--- src/rtl/led_scan_ctrl.sv ---
// led_scan_ctrl
// Sequencer that drives a registered 3-to-8 active-low LED decoder. It steps
// one lit LED around an 8-LED bar at a programmable rate. Run and pause are
// toggled by a debounced push-button.
//
// state | meaning
// ------+-------------------------------------------------------------
// IDLE  | bar blanked (enable=000), busy=0, waiting for a press
// RUN   | bar driven (enable=100), prescaler counting, index stepping
// PAUSE | bar driven, index and prescaler frozen until next press
//
// Ports:
//   clk       rising-edge clock
//   rst       asynchronous, active-low reset
//   run_btn   raw asynchronous push-button, active high; a press toggles run/pause
//   stop      synchronous level; forces IDLE
//   dir       0 = count up, 1 = count down (sampled at each step)
//   one_shot  1 = return to IDLE on the step that wraps the index
//   step_div  one step every step_div+1 cycles while in RUN
//   switch    LED index to the decoder
//   enable    decoder enable (3'b100 = drive, 3'b000 = blank)
//   busy      high in RUN or PAUSE
//   wrap      one-cycle pulse on the step that wraps the index
module led_scan_ctrl #(
  parameter int DIV_W      = 4,
  parameter int DEB_CYCLES = 3
) (
  input  logic             clk,
  input  logic             rst,
  input  logic             run_btn,
  input  logic             stop,
  input  logic             dir,
  input  logic             one_shot,
  input  logic [DIV_W-1:0] step_div,
  output logic [2:0]       switch,
  output logic [2:0]       enable,
  output logic             busy,
  output logic             wrap
);

  localparam int DEB_W = (DEB_CYCLES > 1) ? $clog2(DEB_CYCLES) : 1;

  typedef enum logic [1:0] {
    ST_IDLE  = 2'd0,
    ST_RUN   = 2'd1,
    ST_PAUSE = 2'd2
  } state_t;

  logic             sync1_q, sync2_q;
  logic             deb_q, deb_d;
  logic [DEB_W-1:0] deb_cnt_q, deb_cnt_d;
  logic             press_q, press_d;

  state_t           state_q, state_d;
  logic [2:0]       switch_q, switch_d;
  logic [DIV_W-1:0] cnt_q, cnt_d;
  logic             wrap_q, wrap_d;
  logic [2:0]       enable_q, enable_d;
  logic             busy_q, busy_d;

  // Debouncer: the accepted level follows the synchronized button only after
  // DEB_CYCLES consecutive disagreeing samples; one agreeing sample restarts it.
  always_comb begin
    deb_d     = deb_q;
    deb_cnt_d = '0;
    if (sync2_q != deb_q) begin
      if (deb_cnt_q == DEB_W'(DEB_CYCLES - 1)) begin
        deb_d = sync2_q;
      end else begin
        deb_cnt_d = deb_cnt_q + 1'b1;
      end
    end
    press_d = deb_d & ~deb_q;
  end

  always_comb begin
    state_d  = state_q;
    switch_d = switch_q;
    cnt_d    = cnt_q;
    wrap_d   = 1'b0;

    if (stop) begin
      state_d = ST_IDLE;
      cnt_d   = '0;
    end else begin
      case (state_q)
        ST_IDLE: begin
          if (press_q) begin
            state_d  = ST_RUN;
            switch_d = dir ? 3'd7 : 3'd0;
            cnt_d    = '0;
          end
        end
        ST_RUN: begin
          if (press_q) begin
            state_d = ST_PAUSE;
          end else if (cnt_q >= step_div) begin
            // >= rather than == so lowering step_div mid-run cannot stall.
            cnt_d    = '0;
            switch_d = dir ? (switch_q - 3'd1) : (switch_q + 3'd1);
            wrap_d   = dir ? (switch_q == 3'd0) : (switch_q == 3'd7);
            if (wrap_d && one_shot) begin
              state_d = ST_IDLE;
            end
          end else begin
            cnt_d = cnt_q + 1'b1;
          end
        end
        ST_PAUSE: begin
          if (press_q) begin
            state_d = ST_RUN;
          end
        end
        default: begin
          state_d = ST_IDLE;
          cnt_d   = '0;
        end
      endcase
    end

    // Outputs are registered from the next state so they move with the state.
    busy_d   = (state_d != ST_IDLE);
    enable_d = busy_d ? 3'b100 : 3'b000;
  end

  always_ff @(posedge clk or negedge rst) begin
    if (!rst) begin
      sync1_q   <= 1'b0;
      sync2_q   <= 1'b0;
      deb_q     <= 1'b0;
      deb_cnt_q <= '0;
      press_q   <= 1'b0;
      state_q   <= ST_IDLE;
      switch_q  <= 3'd0;
      cnt_q     <= '0;
      wrap_q    <= 1'b0;
      enable_q  <= 3'b000;
      busy_q    <= 1'b0;
    end else begin
      sync1_q   <= run_btn;
      sync2_q   <= sync1_q;
      deb_q     <= deb_d;
      deb_cnt_q <= deb_cnt_d;
      press_q   <= press_d;
      state_q   <= state_d;
      switch_q  <= switch_d;
      cnt_q     <= cnt_d;
      wrap_q    <= wrap_d;
      enable_q  <= enable_d;
      busy_q    <= busy_d;
    end
  end

  assign switch = switch_q;
  assign enable = enable_q;
  assign busy   = busy_q;
  assign wrap   = wrap_q;

endmodule

--- config.mk ---
export PLATFORM = ihp-sg13g2
export DESIGN_NAME = led_scan_ctrl
export DESIGN_NICKNAME = d
export VERILOG_FILES = /design/src/rtl/led_scan_ctrl.sv
export SDC_FILE = /design/constraint.sdc
export NUM_CORES = 1
export LEC_CHECK = 0
export BUFFER_PORTS_ARGS = -buffer_cell sg13g2_buf_2
export CAP_MARGIN = 40
export CORE_AREA = 24 24 87 90
export DETAILED_ROUTE_END_ITERATION = 8
export DIE_AREA = 0 0 111 114
export PLACE_DENSITY = 0.71
export SYNTH_ARGS = -nofsm -noshare
export SYNTH_HDL_FRONTEND = slang
export SYNTH_SLANG_ARGS = --single-unit
--- constraint.sdc ---
create_clock -name clk -period 2.7 [get_ports clk]
set_input_delay 0.135 -clock clk [delete_from_list [all_inputs] [get_ports clk]]
set_output_delay 0.135 -clock clk [all_outputs]
set_load 0.01 [all_outputs]
==> impl_metrics.yaml <==
outcome:
  status: "finished clean"
setup_path:
  regToRegEndpoint: "enable[2]"
  critPathRequiredTime_ns: 2.75
  reg2reg_slack_ns: 1.56
  cp-end-kind: "register"
  critPathKind: "reg2reg"
  reg2regPathDepth: 5
  timing.rr.start: "cnt_q[0]"
  crit_fanout: 7
  start_kind: "register"
  cp.arrival_ns: 1.19
detailed_routing:
  wl_per_cell_microns: 22.4
  num_vias: 1034
  drtIter0Drc: 134
  totalWireLength_microns: 3580
  vias_per_cell: 6.46
  ant_nets: 0
  firstDrtPassIters: 4
  drc: 0
cells_and_area:
  seqCellArea_sq_um: 833
  multiInputGateArea_sq_um: 1020
  drive_gt1_frac: 0.163
  diodes: 0
  nNetsFinal: 169
  fillerInstances: 227
  area_delta_synth_final_pct: 7.56
  post-route-util: 0.570
synthesis:
  synthSimpleGateAreaFrac: 0.326
  syn_area_sq_um: 2020
  syn_avg_cell_area_sq_um: 14.5
  synthCells: 139
  ys_types: 31
  synthMuxAreaShare: 0
  yosys_warnings: 1
  synth-compound-area-share: 0.160
  yosys.area.top_type: "dfrbpq_1"
  synth_xor_area_frac: 0.0216
  synthDominantCellAreaShare: 0.413
  ys_seq_area_frac: 0.413
  synth_area_leaders: "dfrbpq_1 (41%), o21ai_1 (5.4%), a21oi_1 (4.5%)"
  synth_comb_area_leader: "simple AND/OR/NAND/NOR gates"
  synth_seq_cells: 17
sta:
  hold_ws_ns: 0.0395
  timing.fmax_ghz: 0.874
  finalMaxSlewViolations: 0
  final-setup-viol-count: 0
  skew_ns: 0.00547
  layout_min_cycle_time_ns: 1.14
  slew_headroom: 0.880
  worst_pin_slew_ns: 0.302
  drv_fanout: 0
  hold_viol_final: 0
  fin_crit_sh: 0.424
  fin_tns_setup_ns: 0
  rsz0062_at_grt: "false"
grt:
  grtUsageTotal: 0.0419
  grt_max_degree: 9
  antenna_found_initial: 0
  grt_pass1_vias: 996
  grt_overflow: 0
  grt_pass1_wl_microns: 5930
hold_path:
  hold_path_end: "sync1_q"
  min_from: "run_btn"
  min_path_cells: 1
  hp-class: "in2reg"
cts:
  clockRootBuffer: "buf_2"
  clk_pin_slew_ns: 0.05
  clockBufferDepth: 2
  clock_sinks: 17
  cts_setup_buffers: 0
  insertion_delay_ns: 0.18
  ctsHoldBuffers: 0
  cts_max_level: 2
  cts_buffers: 5
  cts_tree: "done"
  cts_resized: 0
floorplan:
  dieArea_sq_um: 12700
  die_w_microns: 111
  die_y_microns: 114
  core.rowCount: 16
  tap_cells: 0
  io_pins: 18
  initial_core_util: 0.530
  coreArea_sq_um: 3800
placed_design:
  portBuffers: 15
  dp_hpwl_microns: 2810
  globalplace.congestion: 0.487
pwr:
  p_per_area_nw_per_um2: 315
  leakage_nw: 108
  peakVddDrop_uv: 2690
run:
  drv_cap: 0
[cells in the mapped netlist (all sizes together)]
cell    number
nor2         6
and3         1
a22oi        4
a21o         4
nand2b       7
tielo        1
and2         4
dfrbpq      17
or2          1
a21oi       10
inv         10
xnor2        3
nand2       12
a221oi       2
nor2b        5
nor3        11
nor4         4
o21ai       12
nand4        6
nand3b       1
or3          2
nand3        5
or4          2
buf          9
[power breakdown]
part | total, W | internal [W] | switching, W
clock | 0.0000931 | 0.0000400 | 0.0000530
combinational | 0.000157 | 0.0000661 | 0.0000909
sequential | 0.000434 | 0.000404 | 0.0000299
[cells by family after synthesis]
logic type,Yosys count
simple gates,67
compound gates,32
buf+inv,19
flops,17
xor+xnor,3
other cells,1
[layout by cell type, fill, tap and decap left out, types with 2 or more instances in the layout]
cell / instances
inv_1: 12
tielo: 2
buf_2: 20
xnor2_1: 3
or3_1: 2
nor4_2: 2
a21oi_1: 10
nand3_1: 5
nand2_1: 12
buf_1: 6
nor2_1: 6
and2_1: 4
or4_1: 2
nand4_1: 6
o21ai_1: 12
dfrbpq_1: 17
nor4_1: 2
nor3_1: 10
a22oi_1: 4
nand2b_1: 6
a221oi_1: 2
a21o_1: 4
nor2b_1: 4
[critical path, cell delays in order, from the launching register on]
cell,delay (ns)
dfrbpq_1,0.26
nor2b_2,0.08
a221oi_1,0.18
a21oi_1,0.22
nor4_2,0.18
a21oi_1,0.10
[area by class of cell]
class | instances | area share
Inverter | 10 | 0.0259
Clock inverter | 3 | 0.00753
Tie cell | 2 | 0.00669
Timing Repair Buffer | 21 | 0.0828
Clock buffer | 5 | 0.0209
Multi-Input combinational cell | 102 | 0.472
Sequential cell | 17 | 0.384
[through the flow]
stage	power (W)	instance area [sq um]	cells	worst slack, ns
global placement	0.000588	2110	152	1.62
finish	0.000684	2170	160	1.56
CTS	0.000687	2170	160	1.58
global route	0.000724	2170	160	1.46
detailed placement	0.000596	2110	152	1.60
floorplan	0.000548	2020	140	1.72
[layer usage]
layer	track usage	vias to the layer above	routed length (microns)
Metal2	0.108	456	1900
Metal3	0.0642	39	1570
Metal5	0	-	0
Metal1	-	539	-
Metal4	0.00116	0	107
[how the worst max path moves through the flow]
stage                     slack, ns      from    endpoint  cells past startpoint
after global placement         1.62  cnt_q[0]   enable[2]                      5
after global routing           1.46  cnt_q[1]   enable[2]                      5
final                          1.56  cnt_q[0]   enable[2]                      5
after detailed placement       1.60  cnt_q[2]  state_q[0]                      5
after CTS                      1.58  cnt_q[0]   enable[2]                      5
after floorplan                1.72  cnt_q[0]        wrap                      6
[registers in the layout, summed over array words and instances (netlist names)]
| signal | count |
|---|---|
| deb_cnt_q | 2 |
| deb_q | 1 |
| state_q | 2 |
| wrap | 1 |
| switch | 3 |
| enable | 1 |
| press_q | 1 |
| cnt_q | 4 |
| sync1_q | 1 |
| sync2_q | 1 |
Note: power is estimated with default switching activity, not from simulation.
